`src/rtl/adders_pkg.sv`:
```
// Shared adder helpers: operand limits, 3:2 tree depth math and the
// carry-shift convention used by every reduce-n-to-2 compressor.
package adders_pkg;

    localparam int MAX_OPS = 7;

    // Carries move up one bit; the bit shifted past WIDTH-1 is dropped,
    // so c + s always equals the operand sum mod 2^WIDTH.
    localparam int CSA_CARRY_SHL = 1;

    function automatic int csa_next(input int n);
        return n - n / 3;
    endfunction

    function automatic int csa_levels(input int n);
        int m;
        int l;
        m = n;
        l = 0;
        while (m > 2) begin
            m = csa_next(m);
            l++;
        end
        return l;
    endfunction

endpackage

```
`src/rtl/csa_tree_nbit.sv`:
```
// Combinational N-to-2 carry-save reduction built from 3:2 cells.
// Each level groups operands by three; leftovers pass straight down.
module csa_tree_nbit
    import adders_pkg::*;
#(
    parameter int WIDTH = 32,
    parameter int N     = 9
) (
    input  logic [N*WIDTH-1:0] i_ops,
    output logic [WIDTH-1:0]   o_c,
    output logic [WIDTH-1:0]   o_s
);

    localparam int LVL  = csa_levels(N);
    localparam int MAXG = (N / 3 > 0) ? N / 3 : 1;

    logic [WIDTH-1:0] w_v  [N];
    logic [WIDTH-1:0] w_gs [MAXG];
    logic [WIDTH-1:0] w_gc [MAXG];

    always_comb begin
        int n;
        int g;
        logic [WIDTH-1:0] a;
        logic [WIDTH-1:0] b;
        logic [WIDTH-1:0] c;
        for (int k = 0; k < N; k++) begin
            w_v[k] = i_ops[k*WIDTH +: WIDTH];
        end
        for (int j = 0; j < MAXG; j++) begin
            w_gs[j] = '0;
            w_gc[j] = '0;
        end
        a = '0;
        b = '0;
        c = '0;
        n = N;
        for (int l = 0; l < LVL; l++) begin
            g = n / 3;
            for (int j = 0; j < MAXG; j++) begin
                if (j < g) begin
                    a = w_v[3*j];
                    b = w_v[3*j+1];
                    c = w_v[3*j+2];
                    w_gs[j] = a ^ b ^ c;
                    w_gc[j] = ((a & b) | (a & c) | (b & c)) << CSA_CARRY_SHL;
                end
            end
            // Leftovers move down before group results overwrite low slots.
            for (int r = 0; r < 2; r++) begin
                if (r < n - 3 * g) begin
                    w_v[2*g+r] = w_v[3*g+r];
                end
            end
            for (int j = 0; j < MAXG; j++) begin
                if (j < g) begin
                    w_v[2*j]   = w_gs[j];
                    w_v[2*j+1] = w_gc[j];
                end
            end
            n = 2 * g + (n - 3 * g);
        end
        o_s = w_v[0];
        o_c = w_v[1];
    end

endmodule

```
`src/rtl/csa_multiop_accum.sv`:
```
// Multi-operand modular accumulator: carry-save stage 1 with a beat
// FSM, one CPA in stage 2, valid/ready handshakes on both sides.
module csa_multiop_accum
    import adders_pkg::*;
#(
    parameter int WIDTH   = 32,
    parameter int NUM_OPS = 7,
    parameter int CNT_W   = 8
) (
    input  logic                     i_clk,
    input  logic                     i_rst,
    input  logic [NUM_OPS*WIDTH-1:0] i_ops,
    input  logic                     i_first,
    input  logic                     i_last,
    input  logic                     i_valid,
    output logic                     o_ready,
    output logic [WIDTH-1:0]         o_result,
    output logic [CNT_W-1:0]         o_count,
    output logic                     o_valid,
    input  logic                     i_ready
);

    localparam int TN = NUM_OPS + 2;

    localparam logic [1:0] ST_IDLE  = 2'd0;
    localparam logic [1:0] ST_ACCUM = 2'd1;
    localparam logic [1:0] ST_DONE  = 2'd2;

    localparam logic [CNT_W-1:0] CNT_MAX = '1;

    logic [1:0]         r_state;
    logic [WIDTH-1:0]   r_acc_c;
    logic [WIDTH-1:0]   r_acc_s;
    logic [CNT_W-1:0]   r_cnt;
    logic [WIDTH-1:0]   r_result;
    logic [CNT_W-1:0]   r_count;
    logic               r_valid;

    logic               w_open;
    logic               w_s1_valid;
    logic               w_adv2;
    logic               w_accept;
    logic               w_fresh;
    logic [WIDTH-1:0]   w_fb_c;
    logic [WIDTH-1:0]   w_fb_s;
    logic [TN*WIDTH-1:0] w_tree_in;
    logic [WIDTH-1:0]   w_c;
    logic [WIDTH-1:0]   w_s;
    logic [CNT_W-1:0]   w_cnt_next;

    assign w_open     = (r_state == ST_ACCUM);
    assign w_s1_valid = (r_state == ST_DONE);
    assign w_adv2     = w_s1_valid && (!r_valid || i_ready);
    assign o_ready    = !w_s1_valid || w_adv2;
    assign w_accept   = i_valid && o_ready;

    // No open sum means the stale pair must not leak into a new beat.
    assign w_fresh    = i_first || !w_open;
    assign w_fb_c     = w_fresh ? '0 : r_acc_c;
    assign w_fb_s     = w_fresh ? '0 : r_acc_s;
    assign w_tree_in  = {w_fb_s, w_fb_c, i_ops};

    assign w_cnt_next = w_fresh ? CNT_W'(1) :
                        (r_cnt == CNT_MAX) ? r_cnt : r_cnt + CNT_W'(1);

    csa_tree_nbit #(
        .WIDTH (WIDTH),
        .N     (TN)
    ) u_tree (
        .i_ops (w_tree_in),
        .o_c   (w_c),
        .o_s   (w_s)
    );

    always_ff @(posedge i_clk) begin
        if (i_rst) begin
            r_state <= ST_IDLE;
            r_acc_c <= '0;
            r_acc_s <= '0;
            r_cnt   <= '0;
        end else if (w_accept) begin
            r_acc_c <= w_c;
            r_acc_s <= w_s;
            r_cnt   <= w_cnt_next;
            r_state <= i_last ? ST_DONE : ST_ACCUM;
        end else if (w_adv2) begin
            r_state <= ST_IDLE;
        end
    end

    always_ff @(posedge i_clk) begin
        if (i_rst) begin
            r_result <= '0;
            r_count  <= '0;
            r_valid  <= 1'b0;
        end else if (w_adv2) begin
            r_result <= r_acc_c + r_acc_s;
            r_count  <= r_cnt;
            r_valid  <= 1'b1;
        end else if (i_ready) begin
            r_valid  <= 1'b0;
        end
    end

    assign o_result = r_result;
    assign o_count  = r_count;
    assign o_valid  = r_valid;

endmodule

```
`config.mk`:
```
export PLATFORM = asap7
export DESIGN_NAME = csa_multiop_accum
export DESIGN_NICKNAME = d
export VERILOG_FILES = /design/src/rtl/adders_pkg.sv /design/src/rtl/csa_tree_nbit.sv /design/src/rtl/csa_multiop_accum.sv
export SDC_FILE = /design/constraint.sdc
export NUM_CORES = 1
export LEC_CHECK = 0
export ABC_AREA = 1
export BUFFER_PORTS_ARGS = -buffer_cell BUFx2_ASAP7_75t_R
export CAP_MARGIN = 15
export CORE_MARGIN = 0.5
export CORE_UTILIZATION = 58
export CORNER = BC
export CTS_BUF_LIST = BUFx4_ASAP7_75t_R BUFx8_ASAP7_75t_R BUFx16f_ASAP7_75t_R
export DETAILED_ROUTE_END_ITERATION = 10
export GPL_TIMING_DRIVEN = 0
export HOLD_SLACK_MARGIN = 3.0
export PLACE_DENSITY = 0.84
export SYNTH_ARGS = -nofsm -noshare
export SYNTH_HDL_FRONTEND = slang
export SYNTH_HIERARCHICAL = 1
export SYNTH_MINIMUM_KEEP_SIZE = 0
export SYNTH_SLANG_ARGS = --single-unit
export TNS_END_PERCENT = 1
```
`constraint.sdc`:
```
# times in ps, capacitances in fF
create_clock -name i_clk -period 490 [get_ports i_clk]
set_clock_uncertainty 10 [all_clocks]
set_input_delay 73.5 -clock i_clk [delete_from_list [all_inputs] [get_ports i_clk]]
set_output_delay 73.5 -clock i_clk [all_outputs]
set_load 1 [all_outputs]
```
Word level (Yosys, flattened, before mapping). Cells that the tools add are included. W data, S select, Z words.

Input port bits: 230. Register bits after elaboration: 114. Output and inout bits: 42.

Muxes and demuxes: 9. $add $sub $neg: 2. Bitwise operators: 49. Reduce and logical (&&, ||, !) cells: 11. Equality and inequality tests: 4.

Operator list (number): $and A31 B31 Y31 (21); $xor A32 B32 Y32 (14); $or A31 B31 Y31 (14); $mux W32 (2); $add A32 B32 Y32 (1); $mux W8 (2); $add A8 B1 Y8 const B (1); $eq A8 B8 Y1 const B (1); $mux W2 (3); $reduce_bool A2 Y1 (2); $logic_not A1 Y1 (3); $logic_or A1 B1 Y1 (3); $eq A2 B1 Y1 const B (1); $eq A2 B2 Y1 const B (1); $logic_and A1 B1 Y1 (2); $mux W1 (2); $ne A2 B2 Y1 const B (1); $reduce_and A2 Y1 (1).

Longest topological paths before layout. Gate-level depths: netlist (run 1).

Word-level depth: 14. Mapped depth: 17.

Modules after synthesis. Netlist (run 1), hierarchy kept.

Modules (own cells, without submodules): csa_multiop_accum (area an instance 116.101 um^2, instances 1, cells each 996); csa_tree_nbit (area an instance 59.661 um^2, instances 1, cells each 516).

Worst setup path before layout (run 1). Ideal clock, no wire load.

Kind: input-to-reg. Start: input i_first. End: register r_acc_s[4]. Arrival time: 404.2 ps. Stages: 13. Required time: 464.9 ps. Setup time: 15.1 ps. Setup slack: 60.8 ps. Cells stage by stage: INVx1 -> AND3x1 -> BUFx2 -> BUFx2 -> AND2x2 -> INVx1 -> FAx1 -> FAx1 -> FAx1 -> FAx1 -> INVx1 -> OA21x2 -> OA21x2.

Elaborated cells between the ends (all ways): 24.

RTL lines: start, declared (line csa_multiop_accum.sv:13) `input logic i_first,`; $logic_or A1 B1 Y1 (line csa_multiop_accum.sv:58) `assign w_fresh = i_first || !w_open;`; $mux W32 (line csa_multiop_accum.sv:59) `assign w_fb_c = w_fresh ? '0 : r_acc_c;`; named net w_fb_c[4] (line csa_multiop_accum.sv:44) `logic [WIDTH-1:0] w_fb_c;`; $xor A32 B32 Y32 (7 in a row) (line csa_tree_nbit.sv:45) `w_gs[j] = a ^ b ^ c;`; named net w_s[4] (line csa_multiop_accum.sv:48) `logic [WIDTH-1:0] w_s;`; end signal, assigned (line csa_multiop_accum.sv:83) `r_acc_s <= w_s;`; end, declared (line csa_multiop_accum.sv:33) `logic [WIDTH-1:0] r_acc_s;`.

The timed path passes the listed nets, and every way through them passes these cells. A chain may end at the register's enable or synchronous reset.

Worst setup path in the final report (run 1).
Start: register r_state[0]. End: register r_acc_s[4].

Elaborated cells between the ends (all ways): 31.

RTL lines: start, declared (line csa_multiop_accum.sv:31) `logic [1:0] r_state;`; start signal, assigned (line csa_multiop_accum.sv:85) `r_state <= i_last ? ST_DONE : ST_ACCUM;`; $eq A2 B1 Y1 (line csa_multiop_accum.sv:51) `assign w_open = (r_state == ST_ACCUM);`; $logic_not A1 Y1 (line csa_multiop_accum.sv:58); $logic_or A1 B1 Y1 (line csa_multiop_accum.sv:58); $mux W32 (line csa_multiop_accum.sv:59); named net w_fb_c[4] (line csa_multiop_accum.sv:44); $xor A32 B32 Y32 (7 in a row) (line csa_tree_nbit.sv:45); named net w_s[4] (line csa_multiop_accum.sv:48).

The timed path passes the listed nets, and every way through them passes these cells.

==> results of run 1 <==
## cell families (layout without fill, tap and decap cells)
group                    Yosys count  after routing
buffers and inverters            478            780
other                              1              2
XOR/XNOR                          81             81
AND/OR/NAND/NOR                  267            267
flip-flops                       115            115
AO/OA/AOI/OAI                    357            357
adder cells (fa/ha/maj)          213            213
## power by group
group          switching [µW]  internal (µW)
sequential               84.3            449
clock                     189            408
combinational             700            590
## registers in the layout (all words and copies together), names as in the netlist
signal,cells
o_count,8
o_result,32
o_valid,1
r_acc_c,32
r_acc_s,32
r_cnt,8
r_state,2
## area by class of cell
type / count / area (µm²) / area share, %
tie cells: 2 / 0.0875 / 0.0423
multi-input cells: 918 / 120 / 58.0
well taps: 128 / 3.73 / 1.81
plain buffers: 41 / 3.02 / 1.46
clock inverters: 9 / 0.729 / 0.353
inverters: 437 / 19.3 / 9.34
clock buffers: 23 / 6.65 / 3.22
repair buffers: 270 / 19.7 / 9.53
flip-flops and latches: 115 / 33.5 / 16.2
## layout by cell type, fill, tap and decap left out, drive strengths merged, types with 2 or more instances in the layout
master and n:
OR2 4, XNOR2 25, OAI21 66, NAND3 4, NOR2 87, AND3 6
BUF 334, AO21 22, INV 446, DFFHQN 115, OA21 180, AND2 72
NAND2 93, AOI21 86, TIELO 2, FA 213, XOR2 56
## worst reg2reg max path, stage by stage (launching register included)
cell and delay, ps:
DFFHQNx1 45, INVx1 10, AND3x1 23, BUFx2 29, BUFx2 32, AND2x2 19, INVx1 9, FAx1 48
FAx1 59, FAx1 60, FAx1 40, INVx1 11, OA21x2 16, OA21x2 16
## through the flow
| step | setup slack [ps] | util [%] |
|---|---|---|
| 4_1_cts | 47.8 | 69.0 |
| 5_1_grt | 34.7 | 69.0 |
| 3_5_place_dp | 12.6 | 66.5 |
| 2_1_floorplan | 60.8 | - |
| 3_3_place_gp | 16.6 | 66.5 |
| 6_report | 51.2 | 69.0 |
## final timing paths
path,start,to,slack [ps],cells past startpoint
setup / recovery,r_state[0]$_SDFFE_PP0P_,r_acc_s[4]$_SDFFE_PP0P_,51,13
hold reg to reg,r_cnt[7]$_SDFFE_PP0P_,r_cnt[7]$_SDFFE_PP0P_,27,1
setup reg to reg,r_state[0]$_SDFFE_PP0P_,r_acc_s[4]$_SDFFE_PP0P_,51,13
hold / removal,i_last,r_state[0]$_SDFFE_PP0P_,9,3
## per-layer routing
layer / share of wire, % / global-route usage [%] / wire length, µm / up-vias
M1: - / - / - / 4580
M2: 34 / 29.1 / 1150 / 6809
M3: 51 / 26.4 / 1710 / 792
M4: 9.9 / 2.90 / 331 / 216
M5: 4.6 / 3.68 / 155 / 0
M6: 0 / 0 / 0 / 0
M7: 0 / 0 / 0 / -
==> flow_summary.ini, run 1 <==
[layout]
fill_cells = 1491
fin_nets = 2245
syn2layout_area_growth_pct = 17.5
final_cell_count_no_fill = 1943
fin_area_um2 = 207
diodes = 0
drive_above_1_share_pct = 38.5

[worst_setup_path]
worstSetupPathType = reg2reg
cp_common_cell = FAx1
arrival_ps = 496
cp_num_buf_inv = 5
cp-end-kind = flip-flop
path_delay_family = adder cells
critPathRequiredTime_ps = 547
cp-start-kind = flip-flop
worstPathMaxFanout = 10
max_stage_delay_ps = 60
crit_path_top_delay_cell = FAx1
crit_chain = INVx1 -> AND3x1 -> BUFx2 -> BUFx2 -> AND2x2 -> INVx1 -> FAx1 -> FAx1 -> FAx1 -> FAx1 -> INVx1 -> OA21x2 -> OA21x2

[drt]
post-route-drc-count = 0
drt-initial-drc-count = 235
wl_per_cell_um = 1.72
vias = 12400
firstDrtPassIters = 4
vias_per_cell = 6.38
wl_mm = 3.35
drtAntennaViolNets = 0

[sta]
rsz0062_at_grt = no
slew_headroom_pct = 73.3
finalCritPeriodShare_pct = 89.5
timing.hold.ws_ps = 8.84
drv_slew = 0
tns_ps = 0
period_minus_slack_ps = 439
max_freq_mhz = 2280
worstMarginPinSlew_ps = 85.4
hold_viol = 0
setup_violations = 0

[pwr]
power_density_nw_per_um2 = 11700
finalPower_uw = 2420
ir_drop_uv = 3520
power_leakage_uw = 0.136

[clock_tree]
cts_buffers = 17
cts_tree = done
cts_buffer_depth = 2
worstSkewPairLatency_ps = 80
clk_pin_slew_ps = 10
clock-sinks = 115
cts_resized = 0
h-tree-depth = 4
postCtsSetupBuffers = 0
clockRootBuffer = BUFx4
cts_hold_buf = 0

[yosys]
syn_area_per_cell_um2 = 0.116
ys_async_sr_fraction_pct = 0
yosys_warnings = 33
synth_top_area_share_pct = 24.7
yosys.area_share.adder_pct = 24.7
synth.most_common_cell = INVx1
syn_area_um2 = 176
synth-main-ff-cell = DFFHQNx1
synth-compound-area-share_pct = 21.9
synth_comb_area_leader = adder cells
netlist_top_cells_count = INVx1, FAx1, OA21x2
seq_area_frac_synth_pct = 19.1
synth_cell_type_count = 28
netlist_top_cells_area = FAx1, DFFHQNx1, INVx1
synthCells = 1512
ys_ff_latch = 115
yosysTopAreaCell = FAx1
synth_simple_gate_area_share_pct = 14.1
synth_xor_area_share_pct = 7.47

[place]
routabilityCongestion = 0.589
dpl_cell_area_um2 = 199
port_buffers = 270
placedCellCount = 1911
place_hpwl_mm = 3.02

[floorplan]
dieHeight_um = 18.4
core_area_um2 = 300
dieArea_um2 = 339
io_pins = 272
rows = 64
start_util_pct = 58.7
fp.dieW_um = 18.4

[global_routing]
track_usage_pct = 12.7
grt_pass1_vias = 13000
grt_start_max_net_pins = 17
overflow = 0
grt_pass1_wl_mm = 5.69

[flow_run]
drv_cap = 0

[run_status]
status = completed

[worst_hold_path]
hold_class = in2reg
Note: power is estimated with default switching activity, not from simulation.
==> run 2: changes to the inputs <==
--- a/config.mk
+++ b/config.mk
@@ -15,6 +15,7 @@
 export DETAILED_ROUTE_END_ITERATION = 10
 export GPL_TIMING_DRIVEN = 0
 export HOLD_SLACK_MARGIN = 3.0
+export MAX_ROUTING_LAYER = M5
 export PLACE_DENSITY = 0.84
 export SYNTH_ARGS = -nofsm -noshare
 export SYNTH_HDL_FRONTEND = slang
==> run 2 against run 1 <==
Sequential power about the same. Hold slack got worse by 0.80 ps. Clock power increased by 0.8%. Combinational power about the same. Setup slack got worse by 4.6 ps. Global-route usage increased by 3.9 points. Critical path depth unchanged. Wire length increased by 0.12%. Count of clock-buffer cells in the layout unchanged. Via count decreased by 0.62%. Critical path type unchanged.
==> flow_summary.ini, run 2 (synthesis gave the netlist of run 1 again) <==
[clock_tree]
clockRootBuffer = BUFx4
clock-sinks = 115
cts_buffer_depth = 2
clk_pin_slew_ps = 11
cts_tree = done
cts_resized = 0
worstSkewPairLatency_ps = 88
postCtsSetupBuffers = 0
cts_hold_buf = 0
h-tree-depth = 4
cts_buffers = 17

[global_routing]
track_usage_pct = 16.6
grt_pass1_wl_mm = 5.69
m4_usage_pct = 2.62
grt_start_max_net_pins = 17
m2_usage_pct = 29.6
grt_pass1_vias = 12900
use_m3_pct = 26.1
busiest_layer = M2
overflow = 0

[pwr]
power_density_nw_per_um2 = 11700
power_leakage_uw = 0.136
p_sw_uw = 974
seqPwrFrac_pct = 22.0
p_sw_share_pct = 40.2
p_clk_share_pct = 24.8
p_int_uw = 1450
finalPower_uw = 2420
pwr-share-comb_pct = 53.2
ir_drop_uv = 3530

[sta]
worstMarginPinSlew_ps = 98.4
rsz0062_at_grt = no
hold_viol = 0
drv_slew = 0
tns_ps = 0
max_freq_mhz = 2260
setup_violations = 0
setup_slack_ps = 46.6
period_minus_slack_ps = 443
slew_headroom_pct = 69.2
finalCritPeriodShare_pct = 90.5

[drt]
firstDrtPassIters = 4
post-route-drc-count = 0
vias = 12300
vias_per_cell = 6.34
drt-initial-drc-count = 257
wl_mm = 3.36
wl_per_cell_um = 1.73
drtAntennaViolNets = 0

[place]
port_buffers = 270
routabilityCongestion = 0.653
pre_cts_ws_ps = 12.6
place_hpwl_mm = 3.02

[worst_setup_path]
cp-start-kind = flip-flop
worstPathMaxFanout = 10
crit_chain = INVx1 -> AND3x1 -> BUFx2 -> BUFx2 -> AND2x2 -> INVx1 -> FAx1 -> FAx1 -> FAx1 -> FAx1 -> INVx1 -> OA21x2 -> OA21x2
worstSetupPathType = reg2reg
cp-end-kind = flip-flop
critPathRequiredTime_ps = 544
crit_path_top_delay_cell = FAx1
cp_common_cell = FAx1
max_stage_delay_ps = 60
arrival_ps = 497

[layout]
syn2layout_area_growth_pct = 17.5
final_core_util_pct = 69.0
drive_above_1_share_pct = 38.5
diodes = 0
final_common_cell = INVx1
mostFrequentLayoutCells = INVx1, BUFx2, FAx1
fin_nets = 2245

[floorplan]
dieHeight_um = 18.4
dieArea_um2 = 339
rows = 64
fp.dieW_um = 18.4
core_area_um2 = 300
start_util_pct = 58.7
io_pins = 272

[worst_hold_path]
hold_class = in2reg

[run_status]
status = completed

[flow_run]
drv_cap = 0
-- run 2: final timing paths --
kind,startpoint,endpoint,slack [ps],cells past startpoint
hold reg to reg,o_count[1]$_SDFFE_PP0P_,o_count[1]$_SDFFE_PP0P_,27,1
setup reg to reg,r_state[0]$_SDFFE_PP0P_,r_acc_s[4]$_SDFFE_PP0P_,47,13
hold / removal,i_last,r_state[0]$_SDFFE_PP0P_,8,3
setup / recovery,r_state[0]$_SDFFE_PP0P_,r_acc_s[4]$_SDFFE_PP0P_,47,13
-- run 2: worst max-delay path, delay by kind of cell (launching register included) --
family	cells	cell delay, ps
flops	1	45
compound gates	2	32
fa+ha+maj	4	207
buf+inv	5	86
simple gates	2	40
-- run 2: stage by stage --
stage                     cells  hold WS [ps]  cell area (µm²)
after floorplan            1513          25.1              176
after global placement     1911          26.0              199
after detailed placement   1911          26.5              199
after CTS                  1943          6.20              207
after global routing       1943          3.53              207
final                      1943          8.05              207
-- run 2: power groups by stage --
stage               sequential (µW)  combinational (µW)  clock, µW
floorplan                       533                1130          0
detailed placement              542                1290          0
global route                    538                1350        618
CTS                             533                1300        599
global placement                541                1280          0
finish                          533                1290        602
-- run 2: final cells by class --
type                            instances  area, µm²
Timing Repair Buffer                  270       19.7
Buffer                                 41       3.02
Fill cell                            1491       92.9
Tie cell                                2     0.0875
Clock inverter                          9      0.729
Multi-Input combinational cell        918        120
Tap cell                              128       3.73
Inverter                              437       19.3
Sequential cell                       115       33.5
Clock buffer                           23       6.65
-- run 2: per-layer routing --
layer,up-vias,share of wire [%],wire [µm]
M1,4580,-,-
M2,6775,35,1180
M3,780,50,1690
M4,185,9.3,313
M5,0,4.9,165
M6,0,0,0
M7,-,0,0
==> run 3: changes to the inputs <==
--- a/config.mk
+++ b/config.mk
@@ -5,18 +5,16 @@
 export SDC_FILE = /design/constraint.sdc
 export NUM_CORES = 1
 export LEC_CHECK = 0
-export ABC_AREA = 1
 export BUFFER_PORTS_ARGS = -buffer_cell BUFx2_ASAP7_75t_R
-export CAP_MARGIN = 15
 export CORE_MARGIN = 0.5
-export CORE_UTILIZATION = 58
+export CORE_UTILIZATION = 57
 export CORNER = BC
 export CTS_BUF_LIST = BUFx4_ASAP7_75t_R BUFx8_ASAP7_75t_R BUFx16f_ASAP7_75t_R
 export DETAILED_ROUTE_END_ITERATION = 10
 export GPL_TIMING_DRIVEN = 0
 export HOLD_SLACK_MARGIN = 3.0
 export MAX_ROUTING_LAYER = M5
-export PLACE_DENSITY = 0.84
+export PLACE_DENSITY = 0.83
 export SYNTH_ARGS = -nofsm -noshare
 export SYNTH_HDL_FRONTEND = slang
 export SYNTH_HIERARCHICAL = 1
==> run 3 against run 2 <==
Wire length increased by 2.0%. First-iteration DRC count increased by 72%. Utilization decreased by 0.36 points. Die area decreased by 2.5%. Non-clock buffer count increased by 30. Critical path type unchanged. Combinational power decreased by 6%. Flip-flop and latch count unchanged.
==> flow_summary.ini, run 3 <==
[global_routing]
grt_start_max_net_pins = 17
track_usage_pct = 17.2
grt_pass1_wl_mm = 5.64
grt_pass1_vias = 12600
overflow = 0

[worst_setup_path]
arrival_ps = 505
worstSetupPathType = reg2reg
cp_num_buf_inv = 5
max_stage_delay_ps = 61
cp_common_cell = FAx1
cp-start-kind = flip-flop
cp-end-kind = flip-flop
path_delay_family = adder cells
worstPathMaxFanout = 10
crit_path_top_delay_cell = FAx1
crit_chain = INVx1 -> OR3x1 -> BUFx2 -> BUFx2 -> NOR2x1 -> INVx1 -> FAx1 -> FAx1 -> FAx1 -> FAx1 -> INVx1 -> OA211x2
critPathRequiredTime_ps = 548

[pwr]
power_density_nw_per_um2 = 11900
ir_drop_uv = 4700
power_leakage_uw = 0.134
finalPower_uw = 2380

[layout]
fin_nets = 2109
syn2layout_area_growth_pct = 18.8
mostFrequentLayoutCells = BUFx2, INVx1, FAx1
final_cell_count_no_fill = 1804
final_common_cell = BUFx2
fill_cells = 1466
drive_above_1_share_pct = 39.8
diodes = 0

[place]
routabilityCongestion = 0.628
placedCellCount = 1773
place_hpwl_mm = 2.91
port_buffers = 271
pre_cts_ws_ps = 16.8

[floorplan]
core_area_um2 = 291
dieHeight_um = 18.2
start_util_pct = 57.8
dieArea_um2 = 330
fp.dieW_um = 18.2
rows = 63
io_pins = 272

[sta]
max_freq_mhz = 2240
setup_slack_ps = 43.1
finalCritPeriodShare_pct = 91.2
drv_slew = 0
worstMarginPinSlew_ps = 81.7
rsz0062_at_grt = no
hold_viol = 0
setup_violations = 0
period_minus_slack_ps = 447
timing.hold.ws_ps = 7.45
slew_headroom_pct = 74.5
tns_ps = 0

[yosys]
synth_cell_type_count = 45
yosysTopAreaCell = FAx1
yosys.area_share.adder_pct = 27.6
seq_area_frac_synth_pct = 19.9
netlist_top_cells_area = FAx1, DFFHQNx1, INVx1
ys_ff_latch = 115
ys_async_sr_fraction_pct = 0
netlist_top_cells_count = INVx1, FAx1, NAND2x1
synth-main-ff-cell = DFFHQNx1
synth_simple_gate_area_share_pct = 18.0
synth-compound-area-share_pct = 15.6
synth_xor_area_share_pct = 7.26
synth.most_common_cell = INVx1
synth_comb_area_leader = adder cells
syn_area_um2 = 168
synthCells = 1375
yosys_warnings = 33
syn_area_per_cell_um2 = 0.122
synth_top_area_share_pct = 25.8

[drt]
wl_per_cell_um = 1.90
firstDrtPassIters = 4
drt-initial-drc-count = 441
post-route-drc-count = 0
vias_per_cell = 6.79
vias = 12300
drtAntennaViolNets = 0
wl_mm = 3.42

[clock_tree]
cts_buffers = 17
clk_pin_slew_ps = 12
postCtsSetupBuffers = 0
h-tree-depth = 4
cts_buffer_depth = 2
cts_hold_buf = 0
clock-sinks = 115
clockRootBuffer = BUFx4
cts_resized = 0
worstSkewPairLatency_ps = 80
cts_tree = done

[flow_run]
drv_cap = 0

[worst_hold_path]
hold_class = in2reg

[run_status]
status = completed
[run 3: changes by cell type after synthesis, moves of 19 or more]
cell     delta
OR2x2      +25
NAND2x1    +47
INVx1     -102
OR3x1      +19
AOI21x1    -78
AND2x2     -44
OAI21x1    -50
MAJx2      +22
BUFx2      +28
OA21x2    -145
OA211x2    +99
[run 3: metrics by stage]
| step | util, % | area [µm²] |
|---|---|---|
| floorplan | - | 168 |
| global placement | 65.8 | 192 |
| detailed placement | 65.8 | 192 |
| CTS | 68.6 | 200 |
| global route | 68.6 | 200 |
| finish | 68.6 | 200 |
[run 3: metal layers]
| layer | wire, µm | global-route usage, % | up-vias |
|---|---|---|---|
| M7 | 0 | - | - |
| M6 | 0 | - | 0 |
| M5 | 154 | 3.48 | 0 |
| M4 | 343 | 2.72 | 202 |
| M3 | 1740 | 27.5 | 891 |
| M2 | 1190 | 31.1 | 6790 |
| M1 | - | - | 4369 |
[run 3: report_power, final]
group	switching (µW)	total [µW]	leakage [µW]	internal, µW
sequential	64.6	515	0.0186	450
clock	194	655	0.00803	462
combinational	637	1210	0.107	573
total	895	2380	0.134	1480
[run 3: worst min-delay path: cells and delay by family]
family                 cells  cell delay (ps)
buffers and inverters      1               16
AO/OA/AOI/OAI              2               19
[run 3: path summary, 6_finish.rpt]
path	startpoint	endpoint	slack [ps]	depth (start not counted)
worst max register to register	r_state[1]$_SDFFE_PP0P_	r_acc_s[4]$_SDFFE_PP0P_	43	12
worst max-delay path	r_state[1]$_SDFFE_PP0P_	r_acc_s[4]$_SDFFE_PP0P_	43	12
worst min register to register	o_result[27]$_SDFFE_PP0P_	o_result[27]$_SDFFE_PP0P_	36	2
worst min-delay path	i_rst	o_result[27]$_SDFFE_PP0P_	7	3
[run 3: kinds of logic after synthesis]
logic type                 Yosys count
adders and majority gates          235
xor gates and xnor gates            75
AOI/OAI and AO/OA                  217
and+or+nand+nor                    337
DFF                                115
other                                1
buffers and inverters              395
[run 3: layout make-up]
cell class	count	area (µm²)	share of cell area, %
clock inverter	5	0.437	0.219
timing repair buffer	271	19.8	9.89
clock buffer	26	7.68	3.85
multi-input combinational	864	115	57.6
tie	2	0.0875	0.0438
inverter	325	14.2	7.12
buffer	70	5.26	2.63
sequential	115	33.5	16.8
tap	126	3.67	1.84
